Note: the PDK is modified. The flow below ran on IHP SG13G2 with a modified .lib file, in which the cells' delays, pin capacitances and power were randomly rescaled. The results are therefore not those of the original IHP SG13G2. The other PDK files (.lef, .gds, wire RC) are unchanged.

## src/rtl/cim_mem_arbiter_if.sv

```systemverilog
// Client-side request/response bundle between the CiM access sources and one bank arbiter.
// Requests are packed per client; grants and read responses come back one-hot.
interface cim_mem_arbiter_if #(
    parameter int N_CLIENTS = 6,
    parameter int ADDR_W    = 10,
    parameter int DATA_W    = 16
);
    logic [N_CLIENTS-1:0]        req_valid;
    logic [N_CLIENTS-1:0]        req_write;
    logic [N_CLIENTS-1:0]        req_lock;
    logic [N_CLIENTS*ADDR_W-1:0] req_addr;
    logic [N_CLIENTS*DATA_W-1:0] req_wdata;
    logic [N_CLIENTS-1:0]        req_ready;
    logic [N_CLIENTS-1:0]        rsp_valid;
    logic [DATA_W-1:0]           rsp_data;

    modport master (
        output req_valid, req_write, req_lock, req_addr, req_wdata,
        input  req_ready, rsp_valid, rsp_data
    );

    modport slave (
        input  req_valid, req_write, req_lock, req_addr, req_wdata,
        output req_ready, rsp_valid, rsp_data
    );
endinterface

```

## src/rtl/cim_mem_arbiter.sv

```systemverilog
// Single-port bank arbiter: starvation > lock > fixed priority, one grant per cycle, 0-cycle grant.
// Reads answer one cycle after grant; ungranted clients simply hold their request (no queueing).
module cim_mem_arbiter #(
    parameter int                   N_CLIENTS     = 6,
    parameter int                   ADDR_W        = 10,
    parameter int                   DATA_W        = 16,
    parameter logic [N_CLIENTS-1:0] WRITE_EN_MASK = 6'b111011,
    parameter int                   STARVE_LIMIT  = 8
) (
    input  logic                 clk,
    input  logic                 rst_n,
    cim_mem_arbiter_if.slave     bus,
    output logic [N_CLIENTS-1:0] mem_read_req_src,
    output logic [N_CLIENTS-1:0] mem_write_req_src,
    output logic [ADDR_W-1:0]    mem_addr,
    output logic [DATA_W-1:0]    mem_wdata,
    input  logic [DATA_W-1:0]    mem_read_data,
    output logic                 err_illegal_write,
    output logic [2:0]           err_client
);
    localparam int CW = $clog2(STARVE_LIMIT + 1);
    localparam int IW = (N_CLIENTS > 1) ? $clog2(N_CLIENTS) : 1;

    logic [N_CLIENTS-1:0] illegal;
    logic [N_CLIENTS-1:0] eligible;
    logic [N_CLIENTS-1:0] starved;
    logic [N_CLIENTS-1:0] grant;
    logic [CW-1:0]        wait_cnt [N_CLIENTS];
    logic                 lock_vld;
    logic [IW-1:0]        lock_idx;
    logic                 win_vld;
    logic [IW-1:0]        win_idx;
    logic [IW-1:0]        ill_idx;
    logic [N_CLIENTS-1:0] rd_owner;
    logic [ADDR_W-1:0]    addr_q;
    logic [DATA_W-1:0]    wdata_q;

    always_comb begin
        illegal  = bus.req_valid & bus.req_write & ~WRITE_EN_MASK;
        eligible = bus.req_valid & ~illegal;
        for (int i = 0; i < N_CLIENTS; i++) begin
            starved[i] = eligible[i] && (wait_cnt[i] == CW'(STARVE_LIMIT));
        end
    end

    // Descending loops leave the lowest matching index in the result.
    always_comb begin
        win_vld = 1'b0;
        win_idx = '0;
        if (rst_n) begin
            if (|starved) begin
                win_vld = 1'b1;
                for (int i = N_CLIENTS - 1; i >= 0; i--) begin
                    if (starved[i]) win_idx = IW'(i);
                end
            end else if (lock_vld && eligible[lock_idx]) begin
                win_vld = 1'b1;
                win_idx = lock_idx;
            end else if (|eligible) begin
                win_vld = 1'b1;
                for (int i = N_CLIENTS - 1; i >= 0; i--) begin
                    if (eligible[i]) win_idx = IW'(i);
                end
            end
        end
    end

    always_comb begin
        ill_idx = '0;
        for (int i = N_CLIENTS - 1; i >= 0; i--) begin
            if (illegal[i]) ill_idx = IW'(i);
        end
    end

    always_comb begin
        grant     = '0;
        mem_addr  = addr_q;
        mem_wdata = wdata_q;
        if (win_vld) begin
            grant     = N_CLIENTS'(1) << win_idx;
            mem_addr  = bus.req_addr[win_idx*ADDR_W +: ADDR_W];
            mem_wdata = bus.req_wdata[win_idx*DATA_W +: DATA_W];
        end
    end

    assign bus.req_ready       = grant;
    assign mem_write_req_src   = grant & bus.req_write;
    assign mem_read_req_src    = grant & ~bus.req_write;
    assign bus.rsp_valid       = rd_owner;
    assign bus.rsp_data        = mem_read_data;

    always_ff @(posedge clk) begin
        if (!rst_n) begin
            for (int i = 0; i < N_CLIENTS; i++) begin
                wait_cnt[i] <= '0;
            end
            lock_vld          <= 1'b0;
            lock_idx          <= '0;
            rd_owner          <= '0;
            addr_q            <= '0;
            wdata_q           <= '0;
            err_illegal_write <= 1'b0;
            err_client        <= 3'd0;
        end else begin
            for (int i = 0; i < N_CLIENTS; i++) begin
                if (grant[i] || !eligible[i]) begin
                    wait_cnt[i] <= '0;
                end else if (wait_cnt[i] != CW'(STARVE_LIMIT)) begin
                    wait_cnt[i] <= wait_cnt[i] + 1'b1;
                end
            end
            // Any grant without req_lock, including a starvation grant, drops the lock.
            lock_vld <= win_vld && bus.req_lock[win_idx];
            lock_idx <= win_idx;
            rd_owner <= grant & ~bus.req_write;
            if (win_vld) begin
                addr_q  <= mem_addr;
                wdata_q <= mem_wdata;
            end
            if (|illegal) begin
                err_illegal_write <= 1'b1;
                if (!err_illegal_write) err_client <= 3'(ill_idx);
            end
        end
    end
endmodule

```

## src/flat_wrapper.sv

```systemverilog
// flat-port wrapper written by rule: the top's interface ports become plain ports
module cim_mem_arbiter_flat 
#(
    parameter int                   N_CLIENTS     = 6,
    parameter int                   ADDR_W        = 10,
    parameter int                   DATA_W        = 16,
    parameter logic [N_CLIENTS-1:0] WRITE_EN_MASK = 6'b111011,
    parameter int                   STARVE_LIMIT  = 8
)
  (clk, rst_n, mem_read_req_src, mem_write_req_src, mem_addr, mem_wdata, mem_read_data, err_illegal_write, err_client, bus_req_valid, bus_req_write, bus_req_lock, bus_req_addr, bus_req_wdata, bus_req_ready, bus_rsp_valid, bus_rsp_data);
  cim_mem_arbiter_if #(.N_CLIENTS(N_CLIENTS), .ADDR_W(ADDR_W), .DATA_W(DATA_W)) bus_i ();
  input  logic clk;
  input  logic rst_n;
  output logic [N_CLIENTS-1:0] mem_read_req_src;
  output logic [N_CLIENTS-1:0] mem_write_req_src;
  output logic [ADDR_W-1:0] mem_addr;
  output logic [DATA_W-1:0] mem_wdata;
  input  logic [DATA_W-1:0] mem_read_data;
  output logic err_illegal_write;
  output logic [2:0] err_client;
  input wire logic [$bits(bus_i.req_valid)-1:0] bus_req_valid;
  input wire logic [$bits(bus_i.req_write)-1:0] bus_req_write;
  input wire logic [$bits(bus_i.req_lock)-1:0] bus_req_lock;
  input wire logic [$bits(bus_i.req_addr)-1:0] bus_req_addr;
  input wire logic [$bits(bus_i.req_wdata)-1:0] bus_req_wdata;
  output wire logic [$bits(bus_i.req_ready)-1:0] bus_req_ready;
  output wire logic [$bits(bus_i.rsp_valid)-1:0] bus_rsp_valid;
  output wire logic [$bits(bus_i.rsp_data)-1:0] bus_rsp_data;
  assign bus_i.req_valid = bus_req_valid;
  assign bus_i.req_write = bus_req_write;
  assign bus_i.req_lock = bus_req_lock;
  assign bus_i.req_addr = bus_req_addr;
  assign bus_i.req_wdata = bus_req_wdata;
  assign bus_req_ready = bus_i.req_ready;
  assign bus_rsp_valid = bus_i.rsp_valid;
  assign bus_rsp_data = bus_i.rsp_data;
  cim_mem_arbiter #(.N_CLIENTS(N_CLIENTS), .ADDR_W(ADDR_W), .DATA_W(DATA_W), .WRITE_EN_MASK(WRITE_EN_MASK), .STARVE_LIMIT(STARVE_LIMIT)) u_core (.clk(clk), .rst_n(rst_n), .bus(bus_i), .mem_read_req_src(mem_read_req_src), .mem_write_req_src(mem_write_req_src), .mem_addr(mem_addr), .mem_wdata(mem_wdata), .mem_read_data(mem_read_data), .err_illegal_write(err_illegal_write), .err_client(err_client));
endmodule
```

## config.mk

```make
export PLATFORM = ihp-sg13g2
export DESIGN_NAME = cim_mem_arbiter_flat
export DESIGN_NICKNAME = d
export VERILOG_FILES = /design/src/rtl/cim_mem_arbiter_if.sv /design/src/rtl/cim_mem_arbiter.sv /design/src/flat_wrapper.sv
export SDC_FILE = /design/constraint.sdc
export NUM_CORES = 1
export LEC_CHECK = 0
export BUFFER_PORTS_ARGS = -buffer_cell sg13g2_buf_2
export CORE_AREA = 24 24 160 163
export CTS_BUF_LIST = sg13g2_buf_4 sg13g2_buf_8
export CTS_CLUSTER_DIAMETER = 60
export DETAILED_ROUTE_END_ITERATION = 12
export DIE_AREA = 0 0 184 187
export GPL_TIMING_DRIVEN = 0
export LIB_FILES = /design/modified/sg13g2_stdcell_typ_1p20V_25C.lib
export PLACE_DENSITY = 0.82
export REMOVE_ABC_BUFFERS = 1
export SYNTH_ARGS = -nofsm -noshare
export SYNTH_HDL_FRONTEND = slang
export SYNTH_SLANG_ARGS = --single-unit
```

## constraint.sdc

```tcl
create_clock -name clk -period 1.6 [get_ports clk]
set_input_delay 0.16 -clock clk [delete_from_list [all_inputs] [get_ports clk]]
set_output_delay 0.16 -clock clk [all_outputs]
set_load 0.02 [all_outputs]
```

## ihp-sg13g2_excerpts/config.mk

```make
# From ihp-sg13g2/config.mk (excerpt)
# A value set with ?= is a default, which the design's own settings replace.
export DONT_USE_CELLS += \
sg13g2_lgcp_1 \
sg13g2_sighold \
sg13g2_slgcp_1 \
sg13g2_dfrbp_2
export IO_PLACER_V ?= Metal2
export IO_PLACER_H ?= Metal3
export MIN_ROUTING_LAYER    ?= Metal2
export MAX_ROUTING_LAYER    ?= Metal5
```

## ihp-sg13g2_excerpts/tech.lef

```lef
# From ihp-sg13g2/lef/sg13g2_tech.lef (excerpt)
LAYER Metal2
  TYPE ROUTING ;
  DIRECTION VERTICAL ;
  PITCH 0.48 ;
  WIDTH 0.20 ;
END Metal2
LAYER Metal3
  TYPE ROUTING ;
  DIRECTION HORIZONTAL ;
  PITCH 0.42 ;
  WIDTH 0.20 ;
END Metal3
LAYER Metal4
  TYPE ROUTING ;
  DIRECTION VERTICAL ;
  PITCH 0.48 ;
  WIDTH 0.20 ;
END Metal4
LAYER Metal5
  TYPE ROUTING ;
  DIRECTION HORIZONTAL ;
  PITCH 0.42 ;
  WIDTH 0.20 ;
END Metal5
# From ihp-sg13g2/lef/sg13g2_stdcell.lef (excerpt)
SITE CoreSite
  CLASS CORE ;
  SIZE 0.48 BY 3.78 ;
END CoreSite
```

## ihp-sg13g2_excerpts/setRC.tcl

```tcl
# From ihp-sg13g2/setRC.tcl (excerpt)
# kohm/um and pF/um, for estimates until the routed wires are extracted.
set_layer_rc -layer Metal2 -resistance 2.53519E-03 -capacitance 1.69121E-04
set_layer_rc -layer Metal3 -resistance 1.54329E-03 -capacitance 1.82832E-04
set_layer_rc -layer Metal4 -resistance 6.31424E-04 -capacitance 1.66454E-04
set_layer_rc -layer Metal5 -resistance 6.84051E-04 -capacitance 8.57431E-05
set_wire_rc -signal -resistance 2.07259E-03 -capacitance 1.73072E-04
set_wire_rc -clock -resistance 2.48603E-03 -capacitance 1.44812E-04
```

## ihp-sg13g2_excerpts/modified/cells.lib

```liberty
/* modified .lib: these are not the original PDK's values */
/* An excerpt, not the whole library; the values are the modified ones that the flow read. Cells:
   for some kinds of gate, the type with the most total area after synthesis of run 1. Some cells of
   the worst setup path after layout of run 1 are included. Some of that path's arcs have their
   delay table, with only the index points near the path's slews and loads. Where several tables fit
   an arc's edges, the slowest sets its delay; tables that set no delay on this path are left out.
   The other tables are samples, cut to their first index points. Other cells, attributes and tables
   are omitted. */
/* /design/modified/sg13g2_stdcell_typ_1p20V_25C.lib (modified) */
library (sg13g2_stdcell_typ_1p20V_25C) {
  delay_model : table_lookup;
  capacitive_load_unit (1,pf);
  leakage_power_unit : "1pW";
  time_unit : "1ns";
  voltage_unit : "1V";
  nom_voltage : 1.2;
  power_lut_template (POWER_7x7ds1) {
    variable_1 : input_transition_time;
    variable_2 : total_output_net_capacitance;
  }
  lu_table_template (TIMING_DELAY_7x7ds1) {
    variable_1 : input_net_transition;
    variable_2 : total_output_net_capacitance;
  }
  power_lut_template (passive_POWER_7x1ds1) {
    variable_1 : input_transition_time;
  }
  cell (sg13g2_a21o_2) {
    area : 14.5152;
    pin (X) {
      direction : "output";
      function : "((A1*A2)+B1)";
      max_capacitance : 0.6;
      timing () {
        related_pin : "A1";
        timing_sense : positive_unate;
        timing_type : combinational;
        when : "!B1";
        cell_fall (TIMING_DELAY_7x7ds1) {
          index_1 ("0.0186, 0.0966");
          index_2 ("0.001, 0.0468");
          values ( \
            "0.0697008, 0.115444", \
            "0.0881256, 0.134112" \
          );
        }
      }
    }
    pin (A1) {
      direction : "input";
      capacitance : 0.00211607;
    }
    pin (A2) {
      direction : "input";
      capacitance : 0.00211144;
    }
    pin (B1) {
      direction : "input";
      capacitance : 0.00200643;
    }
  }
  cell (sg13g2_a221oi_1) {
    area : 14.5152;
    cell_leakage_power : 83.6637;
    pin (Y) {
      direction : "output";
      function : "!((A1*A2)+(B1*B2)+C1)";
      max_capacitance : 0.3;
      internal_power () {
        related_pin : "C1";
        rise_power (POWER_7x7ds1) {
          index_1 ("0.0186, 0.0966, 0.174");
          index_2 ("0.001, 0.0234, 0.039");
          values ( \
            "0.00261791, 0.0028374, 0.00283814", \
            "0.00251726, 0.00266953, 0.00269382", \
            "0.00261181, 0.002673, 0.00265202" \
          );
        }
      }
    }
    pin (A1) {
      direction : "input";
      capacitance : 0.00216558;
    }
    pin (A2) {
      direction : "input";
      capacitance : 0.0021918;
    }
    pin (B1) {
      direction : "input";
      capacitance : 0.00213491;
    }
    pin (B2) {
      direction : "input";
      capacitance : 0.00220503;
    }
    pin (C1) {
      direction : "input";
      capacitance : 0.00208481;
    }
  }
  cell (sg13g2_and2_1) {
    area : 9.072;
    cell_leakage_power : 64.6767;
    pin (X) {
      direction : "output";
      function : "(A*B)";
      max_capacitance : 0.3;
    }
    pin (A) {
      direction : "input";
      capacitance : 0.00203405;
    }
    pin (B) {
      direction : "input";
      capacitance : 0.0020289;
    }
  }
  cell (sg13g2_and2_2) {
    area : 10.8864;
    pin (X) {
      direction : "output";
      function : "(A*B)";
      max_capacitance : 0.6;
      timing () {
        related_pin : "A";
        timing_sense : positive_unate;
        timing_type : combinational;
        cell_fall (TIMING_DELAY_7x7ds1) {
          index_1 ("0.0186, 0.0966, 0.174");
          index_2 ("0.001, 0.0468, 0.078");
          values ( \
            "0.0564734, 0.108375, 0.137002", \
            "0.0873763, 0.140132, 0.168918", \
            "0.108578, 0.162989, 0.191724" \
          );
        }
      }
    }
    pin (A) {
      direction : "input";
      capacitance : 0.00203091;
    }
    pin (B) {
      direction : "input";
      capacitance : 0.00204258;
    }
  }
  cell (sg13g2_buf_1) {
    area : 7.2576;
    cell_leakage_power : 70.6029;
    pin (X) {
      direction : "output";
      function : "A";
      max_capacitance : 0.3;
      timing () {
        related_pin : "A";
        timing_sense : positive_unate;
        timing_type : combinational;
        cell_fall (TIMING_DELAY_7x7ds1) {
          index_1 ("0.0186, 0.0966");
          index_2 ("0.001, 0.0234, 0.039");
          values ( \
            "0.0500634, 0.102496, 0.135635", \
            "0.0812072, 0.135029, 0.168231" \
          );
        }
      }
    }
    pin (A) {
      direction : "input";
      capacitance : 0.00203705;
    }
  }
  cell (sg13g2_dfrbpq_1) {
    area : 48.9888;
    cell_leakage_power : 372.677;
    pin (Q) {
      direction : "output";
      function : "IQ";
      max_capacitance : 0.3;
    }
    pin (CLK) {
      direction : "input";
      capacitance : 0.00202187;
      internal_power () {
        rise_power (passive_POWER_7x1ds1) {
          index_1 ("0.0186, 0.0966");
          values ( \
            "0.0079537, 0.00767556" \
          );
        }
      }
    }
    pin (D) {
      direction : "input";
      capacitance : 0.00103632;
    }
    pin (RESET_B) {
      direction : "input";
      capacitance : 0.00371326;
    }
    ff (IQ,IQN) {
      clear : "RESET_B'";
      clocked_on : "CLK";
      next_state : "D";
    }
  }
  cell (sg13g2_dfrbpq_2) {
    area : 50.8032;
    pin (Q) {
      direction : "output";
      function : "IQ";
      max_capacitance : 0.6;
      timing () {
        related_pin : "CLK";
        timing_sense : non_unate;
        timing_type : rising_edge;
        cell_rise (TIMING_DELAY_7x7ds1) {
          index_1 ("0.0186, 0.0966, 0.174");
          index_2 ("0.001, 0.0468, 0.078");
          values ( \
            "0.133983, 0.191396, 0.226243", \
            "0.164022, 0.221428, 0.256249", \
            "0.184572, 0.241965, 0.276753" \
          );
        }
      }
    }
    pin (CLK) {
      direction : "input";
      capacitance : 0.00202871;
    }
    pin (D) {
      direction : "input";
      capacitance : 0.00103899;
    }
    pin (RESET_B) {
      direction : "input";
      capacitance : 0.00374543;
    }
    ff (IQ,IQN) {
      clear : "RESET_B'";
      clocked_on : "CLK";
      next_state : "D";
    }
  }
  cell (sg13g2_inv_1) {
    area : 5.4432;
    cell_leakage_power : 43.4722;
    pin (Y) {
      direction : "output";
      function : "!(A)";
      max_capacitance : 0.3;
      timing () {
        related_pin : "A";
        timing_sense : negative_unate;
        timing_type : combinational;
        cell_rise (TIMING_DELAY_7x7ds1) {
          index_1 ("0.0186, 0.0966");
          index_2 ("0.001, 0.0234");
          values ( \
            "0.0152179, 0.0628237", \
            "0.0294767, 0.0942605" \
          );
        }
      }
    }
    pin (A) {
      direction : "input";
      capacitance : 0.00246601;
    }
  }
  cell (sg13g2_mux2_1) {
    area : 18.144;
    cell_leakage_power : 105.926;
    pin (X) {
      direction : "output";
      function : "(!S*A0)+(S*A1)";
      max_capacitance : 0.3;
      timing () {
        related_pin : "S";
        timing_sense : negative_unate;
        timing_type : combinational;
        when : "(A0 * !A1)";
        cell_fall (TIMING_DELAY_7x7ds1) {
          index_1 ("0.0186, 0.0966, 0.174");
          index_2 ("0.001, 0.0234");
          values ( \
            "0.137221, 0.202637", \
            "0.170272, 0.235617", \
            "0.191333, 0.256561" \
          );
        }
      }
    }
    pin (A0) {
      direction : "input";
      capacitance : 0.00183516;
    }
    pin (A1) {
      direction : "input";
      capacitance : 0.00190384;
    }
    pin (S) {
      direction : "input";
      capacitance : 0.0033332;
    }
  }
  cell (sg13g2_nand3_1) {
    area : 9.072;
    cell_leakage_power : 61.9012;
    pin (Y) {
      direction : "output";
      function : "!(A*B*C)";
      max_capacitance : 0.3;
      timing () {
        related_pin : "A";
        timing_sense : negative_unate;
        timing_type : combinational;
        cell_rise (TIMING_DELAY_7x7ds1) {
          index_1 ("0.0186, 0.0966, 0.174");
          index_2 ("0.001, 0.0234, 0.039");
          values ( \
            "0.0171645, 0.0598894, 0.0888594", \
            "0.0330271, 0.0886866, 0.118588", \
            "0.0408985, 0.11157, 0.144918" \
          );
        }
      }
    }
    pin (A) {
      direction : "input";
      capacitance : 0.0024478;
    }
    pin (B) {
      direction : "input";
      capacitance : 0.00255807;
    }
    pin (C) {
      direction : "input";
      capacitance : 0.00253229;
    }
  }
  cell (sg13g2_nor2_1) {
    area : 7.2576;
    cell_leakage_power : 36.4863;
    pin (Y) {
      direction : "output";
      function : "!(A+B)";
      max_capacitance : 0.3;
      internal_power () {
        related_pin : "B";
        rise_power (POWER_7x7ds1) {
          index_1 ("0.0186, 0.0966");
          index_2 ("0.001, 0.0234");
          values ( \
            "0.00180351, 0.00214083", \
            "0.00173615, 0.00193633" \
          );
        }
      }
    }
    pin (A) {
      direction : "input";
      capacitance : 0.00215888;
    }
    pin (B) {
      direction : "input";
      capacitance : 0.00207253;
    }
  }
  cell (sg13g2_nor3_2) {
    area : 16.3296;
    pin (Y) {
      direction : "output";
      function : "!(A+B+C)";
      max_capacitance : 0.6;
      timing () {
        related_pin : "C";
        timing_sense : negative_unate;
        timing_type : combinational;
        cell_rise (TIMING_DELAY_7x7ds1) {
          index_1 ("0.0186, 0.0966, 0.174");
          index_2 ("0.001, 0.0468");
          values ( \
            "0.0310196, 0.169862", \
            "0.0465834, 0.189502", \
            "0.05614, 0.21001" \
          );
        }
      }
    }
    pin (A) {
      direction : "input";
      capacitance : 0.00408938;
    }
    pin (B) {
      direction : "input";
      capacitance : 0.00408378;
    }
    pin (C) {
      direction : "input";
      capacitance : 0.00395601;
    }
  }
  cell (sg13g2_o21ai_1) {
    area : 9.072;
    cell_leakage_power : 54.4552;
    pin (Y) {
      direction : "output";
      function : "!((A1+A2)*B1)";
      max_capacitance : 0.3;
      timing () {
        related_pin : "B1";
        timing_sense : negative_unate;
        timing_type : combinational;
        when : "(!A1 * A2)";
        cell_fall (TIMING_DELAY_7x7ds1) {
          index_1 ("0.0186, 0.0966");
          index_2 ("0.001, 0.0234");
          values ( \
            "0.0241207, 0.0990826", \
            "0.0405418, 0.130275" \
          );
        }
      }
    }
    pin (A1) {
      direction : "input";
      capacitance : 0.00310183;
    }
    pin (A2) {
      direction : "input";
      capacitance : 0.00307335;
    }
    pin (B1) {
      direction : "input";
      capacitance : 0.00295286;
    }
  }
  cell (sg13g2_or3_1) {
    area : 12.7008;
    cell_leakage_power : 60.9615;
    pin (X) {
      direction : "output";
      function : "(A+B+C)";
      max_capacitance : 0.3;
      timing () {
        related_pin : "A";
        timing_sense : positive_unate;
        timing_type : combinational;
        cell_rise (TIMING_DELAY_7x7ds1) {
          index_1 ("0.0186, 0.0966");
          index_2 ("0.001, 0.0234, 0.039");
          values ( \
            "0.0406705, 0.0832841, 0.110821", \
            "0.0664285, 0.109291, 0.136803" \
          );
        }
      }
    }
    pin (A) {
      direction : "input";
      capacitance : 0.00189379;
    }
    pin (B) {
      direction : "input";
      capacitance : 0.00184517;
    }
    pin (C) {
      direction : "input";
      capacitance : 0.00175425;
    }
  }
  cell (sg13g2_tiehi) {
    area : 7.2576;
    cell_leakage_power : 24.3878;
    pin (L_HI) {
      direction : "output";
      function : "1";
    }
  }
  cell (sg13g2_xnor2_1) {
    area : 14.5152;
    cell_leakage_power : 151.918;
    pin (Y) {
      direction : "output";
      function : "!(A^B)";
      max_capacitance : 0.3;
      timing () {
        related_pin : "A";
        timing_sense : non_unate;
        timing_type : combinational;
        cell_rise (TIMING_DELAY_7x7ds1) {
          index_1 ("0.0186, 0.0966, 0.174");
          index_2 ("0.001, 0.0234");
          values ( \
            "0.0429729, 0.147268", \
            "0.0647309, 0.172681", \
            "0.0782473, 0.19463" \
          );
        }
      }
    }
    pin (A) {
      direction : "input";
      capacitance : 0.00399147;
    }
    pin (B) {
      direction : "input";
      capacitance : 0.0036127;
    }
  }
}
```

# results with the modified .lib
==> Use of the excerpt's cells after synthesis of run 1 <==
{ "synth_cell_usage": {"columns": ["cell", "n", "area_um2"], "rows": [
  ["dfrbpq_1", 62, 3037.3],
  ["a221oi_1", 81, 1175.7],
  ["nor2_1", 86, 624.2],
  ["mux2_1", 30, 544.3],
  ["buf_1", 54, 391.9],
  ["or3_1", 27, 342.9],
  ["o21ai_1", 33, 299.4],
  ["inv_1", 40, 217.7],
  ["xnor2_1", 9, 130.6],
  ["nand3_1", 14, 127.0],
  ["and2_1", 10, 90.7],
  ["a21o_2", 1, 14.5],
  ["tiehi", 1, 7.3],
  ["other types (23)", 189, 2012.1],
  ["total", 637, 9015.7]
]} }

==> Slew, load and delay along the final worst setup path of run 1 <==
Loads are pin plus wire capacitance. Wire resistance can move a delay away from a plain table lookup.
{ "layout_path_start": {"kind": "register -> output", "launch_clk_at_ns": 0.2971} }
{ "layout_path_arcs": {"columns": ["cell", "arc", "edge_in_out", "wire_delay_in_ns", "input_transition_ns", "output_load_pF", "arc_delay_ns", "out_arrival_ns"], "rows": [
  ["dfrbpq_2", "CLK->Q", "rise->rise", 0.0000, 0.0262, 0.0193, 0.1598, 0.4569],
  ["mux2_1", "S->X", "rise->fall", 0.0003, 0.0413, 0.0080, 0.1673, 0.6245],
  ["buf_1", "A->X", "fall->fall", 0.0001, 0.0475, 0.0047, 0.0704, 0.6949],
  ["a22oi_1", "A2->Y", "fall->rise", 0.0001, 0.0239, 0.0060, 0.0556, 0.7506],
  ["o21ai_1", "B1->Y", "rise->fall", 0.0001, 0.0529, 0.0085, 0.0586, 0.8092],
  ["a21o_2", "A1->X", "fall->fall", 0.0001, 0.0526, 0.0221, 0.0987, 0.9080],
  ["buf_8", "A->X", "fall->fall", 0.0002, 0.0348, 0.0119, 0.0708, 0.9790],
  ["and2_2", "A->X", "fall->fall", 0.0001, 0.0196, 0.0160, 0.0738, 1.0529],
  ["buf_8", "A->X", "fall->fall", 0.0003, 0.0318, 0.0229, 0.0732, 1.1263],
  ["nor3_2", "C->Y", "fall->rise", 0.0004, 0.0230, 0.0214, 0.0934, 1.2201],
  ["buf_8", "A->X", "rise->rise", 0.0006, 0.1099, 0.0576, 0.1137, 1.3344],
  ["buf_16", "A->X", "rise->rise", 0.0024, 0.0417, 0.0285, 0.0689, 1.4056],
  ["a221oi_1", "A2->Y", "rise->fall", 0.0004, 0.0208, 0.0089, 0.0549, 1.4609],
  ["nor2_1", "B->Y", "fall->rise", 0.0001, 0.0566, 0.0133, 0.0820, 1.5430],
  ["buf_8", "A->X", "rise->rise", 0.0002, 0.0854, 0.0259, 0.0931, 1.6363]
]} }
{ "layout_path_end": {"arrival_ns": 1.6368, "required_ns": 1.4400, "path_slack_ns": -0.1968} }

# results with the modified .lib
==> reports/results.ini, run 1 <==
[power]
total_power_mw=3.766
p_leak_nw=221.4
comb_power_share_pct=33.1
power_frac_seq_pct=43.8
p_clk_share_pct=23.0
switching_share_pct=30.97
p_switching_mw=1.166
p_int_mw=2.599
power_density_nw_per_um2=282.1
ir_worst_vdd_mv=9.643

[synth]
synth_area_leaders=dfrbpq_1 (34%), a221oi_1 (13%), nor2_1 (6.9%)
synthFlopType=dfrbpq_1
synth_top_area_share_pct=33.69
synth.most_common_cell=nor2_1
synthSimpleGateAreaFrac_pct=22.56
synthCells=637
muxShareOfSynthArea_pct=6.037
netlist_top_cells_count=nor2_1 (86), a221oi_1 (81), a21oi_1 (66)
synth_comb_area_leader=compound AO/OA/AOI/OAI gates
synth.avg_cell_area_um2=14.15
synth_xor_area_share_pct=2.898
netlist_area_um2=9016
yosysWarnings=2
ys_seq_area_share_pct=33.69
ys_types=36
ys_seq_elements=62
synth-compound-area-share_pct=23.71
synth_top_cell_by_area=dfrbpq_1

[routing]
vias=6429
routedWlPerCell_um=31.51
vias_per_cell=6.218
ant_nets=0
drc=0
drt-total-wl_mm=32.58
drt_iter0_markers=515
dr.pass1.iters=4

[sta]
finClkSkew_ns=0.004353
fmax_ghz=0.5566
slew_viol_final=0
setup_viol=30
slew_headroom_pct=92.58
drv_fanout=1
setup_slack_ns=-0.1968
period_share_pct=112.3
tightest_slew_ns=0.1859
hold_viol_final=0
rsz0062_at_grt=true
fin_crit_ns=1.797

[place]
place_area_um2=11340
dpl.hpwl_mm=23.93
gp_congestion=0.6435
portBuffers=226

[finish]
fin_nets=1226
final_area_um2=13350
syn2layout_area_growth_pct=48.06
diodes=0
n_fill_cell=832
drive_gt1_share_pct=32.30

[worst_setup_path]
required_ns=1.44
critical_path_class=reg -> out
worstPathArrival_ns=1.64
worstSetupStartpoint=u_core.lock_idx[2]$_SDFF_PN0_
slowest_delay_ns=0.17
reg2reg_to=u_core.wdata_q[0]$_SDFFE_PN0P_
reg2reg_depth=16
crit_chain=mux2_1 -> buf_1 -> a22oi_1 -> o21ai_1 -> a21o_2 -> buf_8 -> and2_2 -> buf_8 -> nor3_2 -> buf_8 -> buf_16 -> a221oi_1 -> nor2_1 -> buf_8
crit_path_end_kind=primary output
cp_slowest_cell=mux2_1
rrSetupSlack_ns=0.07
start_kind=register
cpMostUsedCell=buf_8
worstSetupEndpoint=mem_wdata[0]
r2r_start=u_core.lock_idx[2]$_SDFF_PN0_
path_max_fanout=8

[die]
die_x_um=184
start_util_pct=48.77
dieArea_um2=34410
fp.dieH_um=187
io-pin-count=262
tap_cells=0
fp.coreArea_um2=18490
rows=36

[clocking]
h-tree-depth=4
clkTransAtPathRegs_ns=0.03
cts_buffers=17
clkSinkCount=62
clock_latency_ns=0.30
clock_path_buffers=2
cts_tree=built
root_buffer=buf_4

[status]
outcome=finished, violations left
violations=max-fanout violations, negative setup slack

[global_routing]
grt_pass1_wl_mm=45.64
grt-ovfl-total=0
grt_antenna_before_repair=0
grt_max_degree=17
grtUsageTotal_pct=11.99
grt_pass1_vias=6289

[worst_hold_path]
hp-start=bus_req_valid[4]
hold_path.class=in -> reg

[flow_run]
maxCapViolations=0

[flip-flops by register name, indices dropped and copies added (netlist names)]
register / cells
u_core.wait_cnt: 24
u_core.err_client: 1
u_core.lock_vld: 1
u_core.lock_idx: 3
u_core.addr_q: 10
u_core.wdata_q: 16
u_core.err_illegal_write: 1
u_core.bus.rsp_valid: 6
[critical path, delay by kind of cell (launching register included)]
| kind | cells | cell delay, ns |
|---|---|---|
| buf+inv | 6 | 0.48 |
| compound gates | 4 | 0.27 |
| simple gates | 3 | 0.24 |
| mux | 1 | 0.17 |
| flops | 1 | 0.16 |
[layout make-up]
type / instances / area (um^2) / share of cell area (%)
Sequential cell: 62 / 3045 / 22.81
Inverter: 40 / 217.7 / 1.631
Clock buffer: 17 / 391.9 / 2.936
Multi-Input combinational cell: 458 / 5060 / 37.91
Clock inverter: 2 / 10.89 / 0.08156
Timing Repair Buffer: 390 / 4151 / 31.10
Tie cell: 65 / 471.7 / 3.534
[power groups by stage]
stage	registers (mW)	clock network [mW]	logic [mW]
final	1.65	0.867	1.25
after floorplan	1.66	0	0.506
after global placement	1.66	0	0.854
after CTS	1.65	0.878	1.11
after global routing	1.66	0.944	1.36
after detailed placement	1.66	0	0.923
[routing by layer]
layer / part of all wire, % / vias up / wire (um) / track usage, %
Metal1: - / 3087 / - / -
Metal2: 46 / 2950 / 15050 / 28.45
Metal3: 46 / 378 / 15030 / 20.22
Metal4: 7.4 / 14 / 2412 / 0.2668
Metal5: 0.29 / - / 93 / 0
[worst min path at each step]
stage	endpoint	cells past startpoint	slack, ns
after floorplan	u_core.bus.rsp_valid[0]$_SDFF_PN0_	1	0.20
after global placement	u_core.err_illegal_write$_SDFFE_PN0P_	2	0.21
after detailed placement	u_core.err_illegal_write$_SDFFE_PN0P_	2	0.22
after CTS	u_core.wait_cnt[0][16]$_SDFFCE_PN0P_	3	0.006
after global routing	u_core.wait_cnt[0][18]$_SDFFCE_PN0P_	3	0.003
final	u_core.wait_cnt[0][16]$_SDFFCE_PN0P_	3	0.02
[metrics by stage]
step                      TNS [ns]  cells  utilization, %  hold slack (ns)  setup WS [ns]
after global placement      -70.30    851           58.18           0.2088         -1.082
after CTS                   -4.081   1017           69.56         0.005713        -0.1596
after detailed placement    -20.79    932           61.36           0.2161        -0.5150
after global routing        -7.660   1034           72.21         0.002718        -0.3131
final                       -4.468   1034           72.21          0.02151        -0.1968
after floorplan             -3.349    625               -           0.1984        -0.1268
[cell usage in the layout (no fill, tap or decap), types with 10 or more instances in the layout]
cell	netlist	routed
buf_2	7	243
buf_1	54	95
a221oi_1	81	81
nor2_1	86	78
a21oi_1	66	62
tiehi	1	62
dfrbpq_1	62	58
inv_1	40	42
buf_8	2	39
o21ai_1	33	33
nor3_1	33	31
mux2_1	30	30
or3_1	27	27
nand3_1	14	14
nor2b_1	13	12
nand2_1	15	12
buf_4	9	12
nor2_2	2	10
[timing repair]
item                       4_1_cts  5_1_grt
resized for setup               88       56
pin swaps                       31       46
hold buffers                     9        0
hold endpoints to repair         7        0
setup buffers                   65       41
setup endpoints to repair       68       41
[cells by family after synthesis]
family / count (synthesis)
simple gates: 225
compound gates: 185
buf+inv: 115
flops: 62
mux: 30
xor+xnor: 18
other cells: 2
No activity file was read; power rests on OpenSTA's default activity.
==> run 2, diff against run 1 <==
Settings changed: CORE_AREA 24 24 160 163 to 24 24 120 218, CTS_CLUSTER_SIZE set to 6, DIE_AREA 0 0 184 187 to 0 0 144 242.
# results with the modified .lib
==> run 2 against run 1 <==
Against the previous run:
- the run still ends with max-fanout violations, negative setup slack unresolved
- via count is 0.36% lower
- routed wire length is 0.57% higher
- critical path depth stayed put
- cell count is 2.7% lower
- register-to-register slack worse by 0.22 ns
- combinational power is 6% lower
- first-iteration DRC count is 21% higher
- sequential share of layout area is 0.64 points higher
- clock skew hardly changed
==> reports/results.ini, run 2 (synthesis results as in run 1) <==
[finish]
fin_cells=1006  ; -2.7%
layout_commonest_cell=buf_2
top_register=u_core.wait_cnt
fin_nets=1198  ; -2.3%
diodes=0  ; unchanged
reg_top3=u_core.wait_cnt: 24 flops, u_core.wdata_q: 16 flops, u_core.addr_q: 10 flops
final_area_um2=12990  ; -2.7%
largest_register_ffs=24  ; unchanged
drive_gt1_share_pct=31.91  ; -0.39 points
final_cell_mix=buf_2 (237), buf_1 (86), a221oi_1 (81)
utilization_pct=71.61  ; -0.60 points
syn2layout_area_growth_pct=44.11

[routing]
drt-total-wl_mm=32.76  ; +0.57%
drc=0  ; unchanged
vias_per_cell=6.368  ; +2.4%
ant_nets=0  ; unchanged
drt_iter0_markers=623  ; +21%
vias=6406  ; -0.36%
routedWlPerCell_um=32.57  ; +3.4%
dr.pass1.iters=5  ; +1

[clocking]
cts_buffers=17  ; unchanged
clock_path_buffers=2  ; unchanged
clkTransAtPathRegs_ns=0.03  ; about the same
clock_latency_ns=0.21  ; -0.09 ns
clkSinkCount=62  ; unchanged
cts_tree=built
postCtsHoldBufs=0  ; -9
h-tree-depth=4  ; unchanged
root_buffer=buf_8

[worst_setup_path]
cp_top_family=buffers and inverters
r2r_start=u_core.lock_idx[2]$_SDFF_PN0_
slowest_delay_ns=0.18  ; about the same
required_ns=1.44  ; about the same
cpMostUsedCell=buf_8
cp_slowest_cell=mux2_1
worstSetupStartpoint=u_core.lock_idx[2]$_SDFF_PN0_
start_kind=register
crit_path_end_kind=primary output
critical_path_buf_inv_count=6  ; unchanged
path_max_fanout=7  ; -1
crit_chain=mux2_1 -> nand3_1 -> o21ai_1 -> nor4_2 -> buf_2 -> buf_8 -> a21o_2 -> buf_16 -> buf_16 -> buf_8 -> mux2_1 -> a221oi_1 -> nor2_2 -> buf_8
critical_path_class=reg -> out
worstPathArrival_ns=1.61  ; -0.03 ns

[place]
place_ws_ns=-0.8498  ; -0.3348 ns
dpl.hpwl_mm=24.88  ; +3.9%
place_area_um2=11320  ; -0.19%
gp_congestion=0.5887  ; -8.5%
dp.cells=929  ; -0.32%
portBuffers=226  ; unchanged

[global_routing]
grt_antenna_before_repair=0  ; unchanged
grtUsageTotal_pct=11.85  ; -0.14 points
grt-ovfl-total=0  ; unchanged
grt_pass1_wl_mm=44.81  ; -1.8%
grt_pass1_vias=5852  ; -6.9%
grt_max_degree=17  ; unchanged

[sta]
setup_viol=29  ; -3.3%
setup_slack_ns=-0.1671  ; +0.02972 ns
slew_viol_final=0  ; unchanged
fmax_ghz=0.5659  ; +1.7%
hold_viol_final=0  ; unchanged
finClkSkew_ns=0.004328  ; -0.00002495 ns
drv_fanout=1  ; unchanged
rsz0062_at_grt=true
fin_crit_ns=1.767  ; -0.02972 ns
setup_tns_ns=-3.685  ; +0.7828 ns
hold_ws_ns=0.05490  ; +0.03339 ns
period_share_pct=110.4  ; -1.9 points
slew_headroom_pct=91.87  ; -0.71 points
tightest_slew_ns=0.2037  ; +0.01781 ns

[die]
die_x_um=144  ; -22%
fp.dieH_um=242  ; +29%
dieArea_um2=34850  ; +1.3%
fp.coreArea_um2=18140  ; -1.8%
tap_cells=0  ; unchanged
io-pin-count=262  ; unchanged
rows=50  ; +39%
start_util_pct=49.69  ; +0.92 points

[power]
p_leak_nw=213.8  ; -3.5%
total_power_mw=3.720  ; -1.2%
power_density_nw_per_um2=286.3  ; +1.5%
ir_worst_vdd_mv=4.819  ; -50%

[flow_run]
maxCapViolations=0  ; unchanged

[worst_hold_path]
hold_path.class=in -> reg
hp-start=bus_req_write[0]

[status]
violations=max-fanout violations, negative setup slack
outcome=finished, violations left

run 2: cell count changes in the layout (fill, tap and decap cells not counted), sizes merged:
cell	delta
dlygate4sd3	-9
buf	-19
run 2: worst reg2reg max path, stage delays in order (launching register included):
cell	delay, ns
dfrbpq_2	0.16
mux2_1	0.18
nand3_1	0.05
o21ai_1	0.05
nor4_2	0.08
buf_2	0.11
buf_8	0.07
a21o_2	0.10
buf_16	0.08
buf_8	0.06
mux2_1	0.16
a221oi_1	0.14
buf_1	0.10
buf_1	0.06
buf_1	0.06
buf_1	0.07
buf_1	0.06
buf_1	0.06
nor3_1	0.02
run 2: report_power, final:
part           internal [mW]  switching (mW)
clock network          0.464           0.427
logic                  0.491           0.682
registers               1.62          0.0401
run 2: repair_timing:
| item | CTS | global route |
|---|---|---|
| endpoints found under the setup margin | 78 | 41 |
| gates resized for setup | 90 | 33 |
| pin swaps | 14 | 29 |
| setup buffers | 49 | 21 |
run 2: layer usage:
metal | track usage (%) | part of all wire [%] | vias to the layer above | wire, um
Metal2 | 30.17 | 48 | 2966 | 15850
Metal3 | 17.57 | 42 | 400 | 13690
Metal4 | 1.395 | 9.8 | 8 | 3207
Metal1 | - | - | 3032 | -
Metal5 | 0 | 0.037 | - | 12
run 2: final timing paths:
kind,depth (start not counted),end,slack [ns]
setup reg to reg,18,u_core.wdata_q[5]$_SDFFE_PN0P_,-0.15
setup / recovery,14,mem_wdata[1],-0.17
hold reg to reg,2,u_core.err_illegal_write$_SDFFE_PN0P_,0.23
hold / removal,2,u_core.bus.rsp_valid[0]$_SDFF_PN0_,0.05
run 2: area by class of cell:
| cell class | instances | area, um^2 |
|---|---|---|
| fill | 875 | 5151 |
| multi-input combinational | 458 | 5053 |
| timing repair buffer | 362 | 3792 |
| sequential | 62 | 3046 |
| tie | 65 | 471.7 |
| clock buffer | 17 | 401.0 |
| inverter | 40 | 217.7 |
| clock inverter | 2 | 10.89 |
==> run 3, diff against run 2 <==
Settings changed: CORE_AREA 24 24 120 218 to 24 24 184 155, DIE_AREA 0 0 144 242 to 0 0 208 179, PLACE_DENSITY 0.82 to 0.75.
# results with the modified .lib
==> run 3 against run 2 <==
Against the previous run:
- combinational power increased by 5%
- via count is 1.5% higher
- sequential share of layout area is 0.45 points lower
- clock skew grew 0.0013 ns
- maximum frequency up 3.0%
- critical path type unchanged
- routed wire length rose by 0.96%
- hold slack got worse by 0.0049 ns
- final area is 1.9% higher
- the flow still finishes with violations (max-fanout violations, negative setup slack)
- critical path depth shrank 1
- register-to-register slack better by 0.21 ns
- highest routed layer unchanged
==> reports/results.ini, run 3 (synthesis results as in run 1) <==
[power]
ir_worst_vdd_mv=3.684  ; -24%
total_power_mw=3.772  ; +1.4%
p_leak_nw=275.2  ; +29%
power_density_nw_per_um2=284.9  ; -0.51%

[routing]
drt-total-wl_mm=33.08  ; +0.96%
vias_per_cell=6.383  ; +0.23%
vias=6504  ; +1.5%
ant_nets=0  ; unchanged
routedWlPerCell_um=32.46  ; -0.33%
dr.pass1.iters=5  ; unchanged
drc=0  ; unchanged
drt_iter0_markers=491  ; -21%

[die]
fp.dieH_um=179  ; -26%
die_x_um=208  ; +44%
rows=34  ; -32%
io-pin-count=262  ; unchanged
fp.coreArea_um2=20540  ; +13%
tap_cells=0  ; unchanged
start_util_pct=43.89  ; -5.8 points
dieArea_um2=37230  ; +6.8%

[clocking]
cts_buffers=17  ; unchanged
clock_latency_ns=0.21  ; about the same
h-tree-depth=4  ; unchanged
clkTransAtPathRegs_ns=0.03  ; about the same
clock_path_buffers=2  ; unchanged
postCtsHoldBufs=0  ; unchanged
root_buffer=buf_8
cts_tree=built
clkSinkCount=62  ; unchanged

[sta]
hold_viol_final=0  ; unchanged
slew_viol_final=0  ; unchanged
tightest_slew_ns=0.2028  ; -0.0009849 ns
setup_tns_ns=-2.210  ; +1.475 ns
rsz0062_at_grt=true
setup_slack_ns=-0.1151  ; +0.05193 ns
fmax_ghz=0.5830  ; +3.0%
setup_viol=26  ; -10%
slew_headroom_pct=91.91  ; about the same
hold_ws_ns=0.05001  ; -0.004891 ns
finClkSkew_ns=0.005677  ; +0.001349 ns
drv_fanout=1  ; unchanged
period_share_pct=107.2  ; -3.2 points
fin_crit_ns=1.715  ; -0.05193 ns

[finish]
largest_register_ffs=24  ; unchanged
drive_gt1_share_pct=32.09  ; +0.18 points
layout_commonest_cell=buf_2
fin_nets=1211  ; +1.1%
syn2layout_area_growth_pct=46.87
utilization_pct=64.46  ; -7.2 points
fin_cells=1019  ; +1.3%
top_register=u_core.wait_cnt
n_fill_cell=1039  ; +19%
final_area_um2=13240  ; +1.9%
final_cell_mix=buf_2 (234), buf_1 (93), a221oi_1 (81)
diodes=0  ; unchanged
reg_top3=u_core.wait_cnt: 24 flops, u_core.wdata_q: 16 flops, u_core.addr_q: 10 flops

[worst_setup_path]
critical_path_class=reg -> out
crit_path_end_kind=primary output
start_kind=register
required_ns=1.44  ; about the same
worstPathArrival_ns=1.56  ; -0.05 ns
path_max_fanout=8  ; +1

[status]
violations=max-fanout violations, negative setup slack
outcome=finished, violations left

[place]
portBuffers=226  ; unchanged
place_area_um2=11360  ; +0.32%
dpl.hpwl_mm=25.12  ; +0.97%
place_ws_ns=-0.6696  ; +0.1802 ns
dp.cells=934  ; +0.54%
gp_congestion=0.5832  ; -0.93%

[global_routing]
grt_pass1_vias=6332  ; +8.2%
grt_antenna_before_repair=0  ; unchanged
grt_max_degree=17  ; unchanged
grt_pass1_wl_mm=46.53  ; +3.8%
grt-ovfl-total=0  ; unchanged
grtUsageTotal_pct=11.25  ; -0.60 points

[worst_hold_path]
hold_path.class=in -> reg

[flow_run]
maxCapViolations=0  ; unchanged

-- run 3: repair_timing --
action	CTS	global route
resized for setup	115	38
setup endpoints to repair	64	39
pin swaps	33	37
setup buffers	60	28
hold endpoints to repair	0	0
cloned	0	0
-- run 3: area by class of cell --
| type | count | area [um^2] | share of cell area (%) |
|---|---|---|---|
| multi-input cells | 458 | 5040 | 38.07 |
| clock inverters | 2 | 10.89 | 0.08221 |
| flip-flops and latches | 62 | 3045 | 22.99 |
| repair buffers | 375 | 4053 | 30.61 |
| inverters | 40 | 219.5 | 1.658 |
| clock buffers | 17 | 401.0 | 3.028 |
| tie cells | 65 | 471.7 | 3.563 |
-- run 3: final timing paths --
kind	startpoint	endpoint	slack, ns	cells after the start
max reg2reg	u_core.lock_idx[2]$_SDFF_PN0_	u_core.addr_q[5]$_SDFFE_PN0P_	0.06	16
min reg2reg	u_core.err_illegal_write$_SDFFE_PN0P_	u_core.err_illegal_write$_SDFFE_PN0P_	0.22	2
min	bus_req_write[0]	u_core.bus.rsp_valid[0]$_SDFF_PN0_	0.05	2
max	u_core.lock_idx[2]$_SDFF_PN0_	mem_wdata[5]	-0.12	13
-- run 3: routing by layer --
metal / wire length (um) / part of all wire [%] / vias up / global-route usage [%]
Metal4: 2974 / 9.0 / 13 / 1.011
Metal3: 13710 / 41 / 408 / 17.43
Metal2: 16210 / 49 / 3022 / 27.84
Metal1: - / - / 3061 / -
Metal5: 184 / 0.56 / - / 0
-- run 3: critical path: stages, from the launching register on --
cell and delay (ns):
dfrbpq_2 0.15, mux2_1 0.17, nand3_1 0.05, o21ai_1 0.06, nor4_2 0.09, buf_2 0.11
buf_8 0.07, a21o_2 0.09, buf_16 0.08, buf_16 0.07, mux2_1 0.16, a221oi_1 0.14
nor2_2 0.04, buf_8 0.07
-- run 3: power breakdown --
part / switching (mW) / internal (mW)
clock: 0.422 / 0.464
combinational: 0.704 / 0.528
sequential: 0.0374 / 1.62
total: 1.16 / 2.61
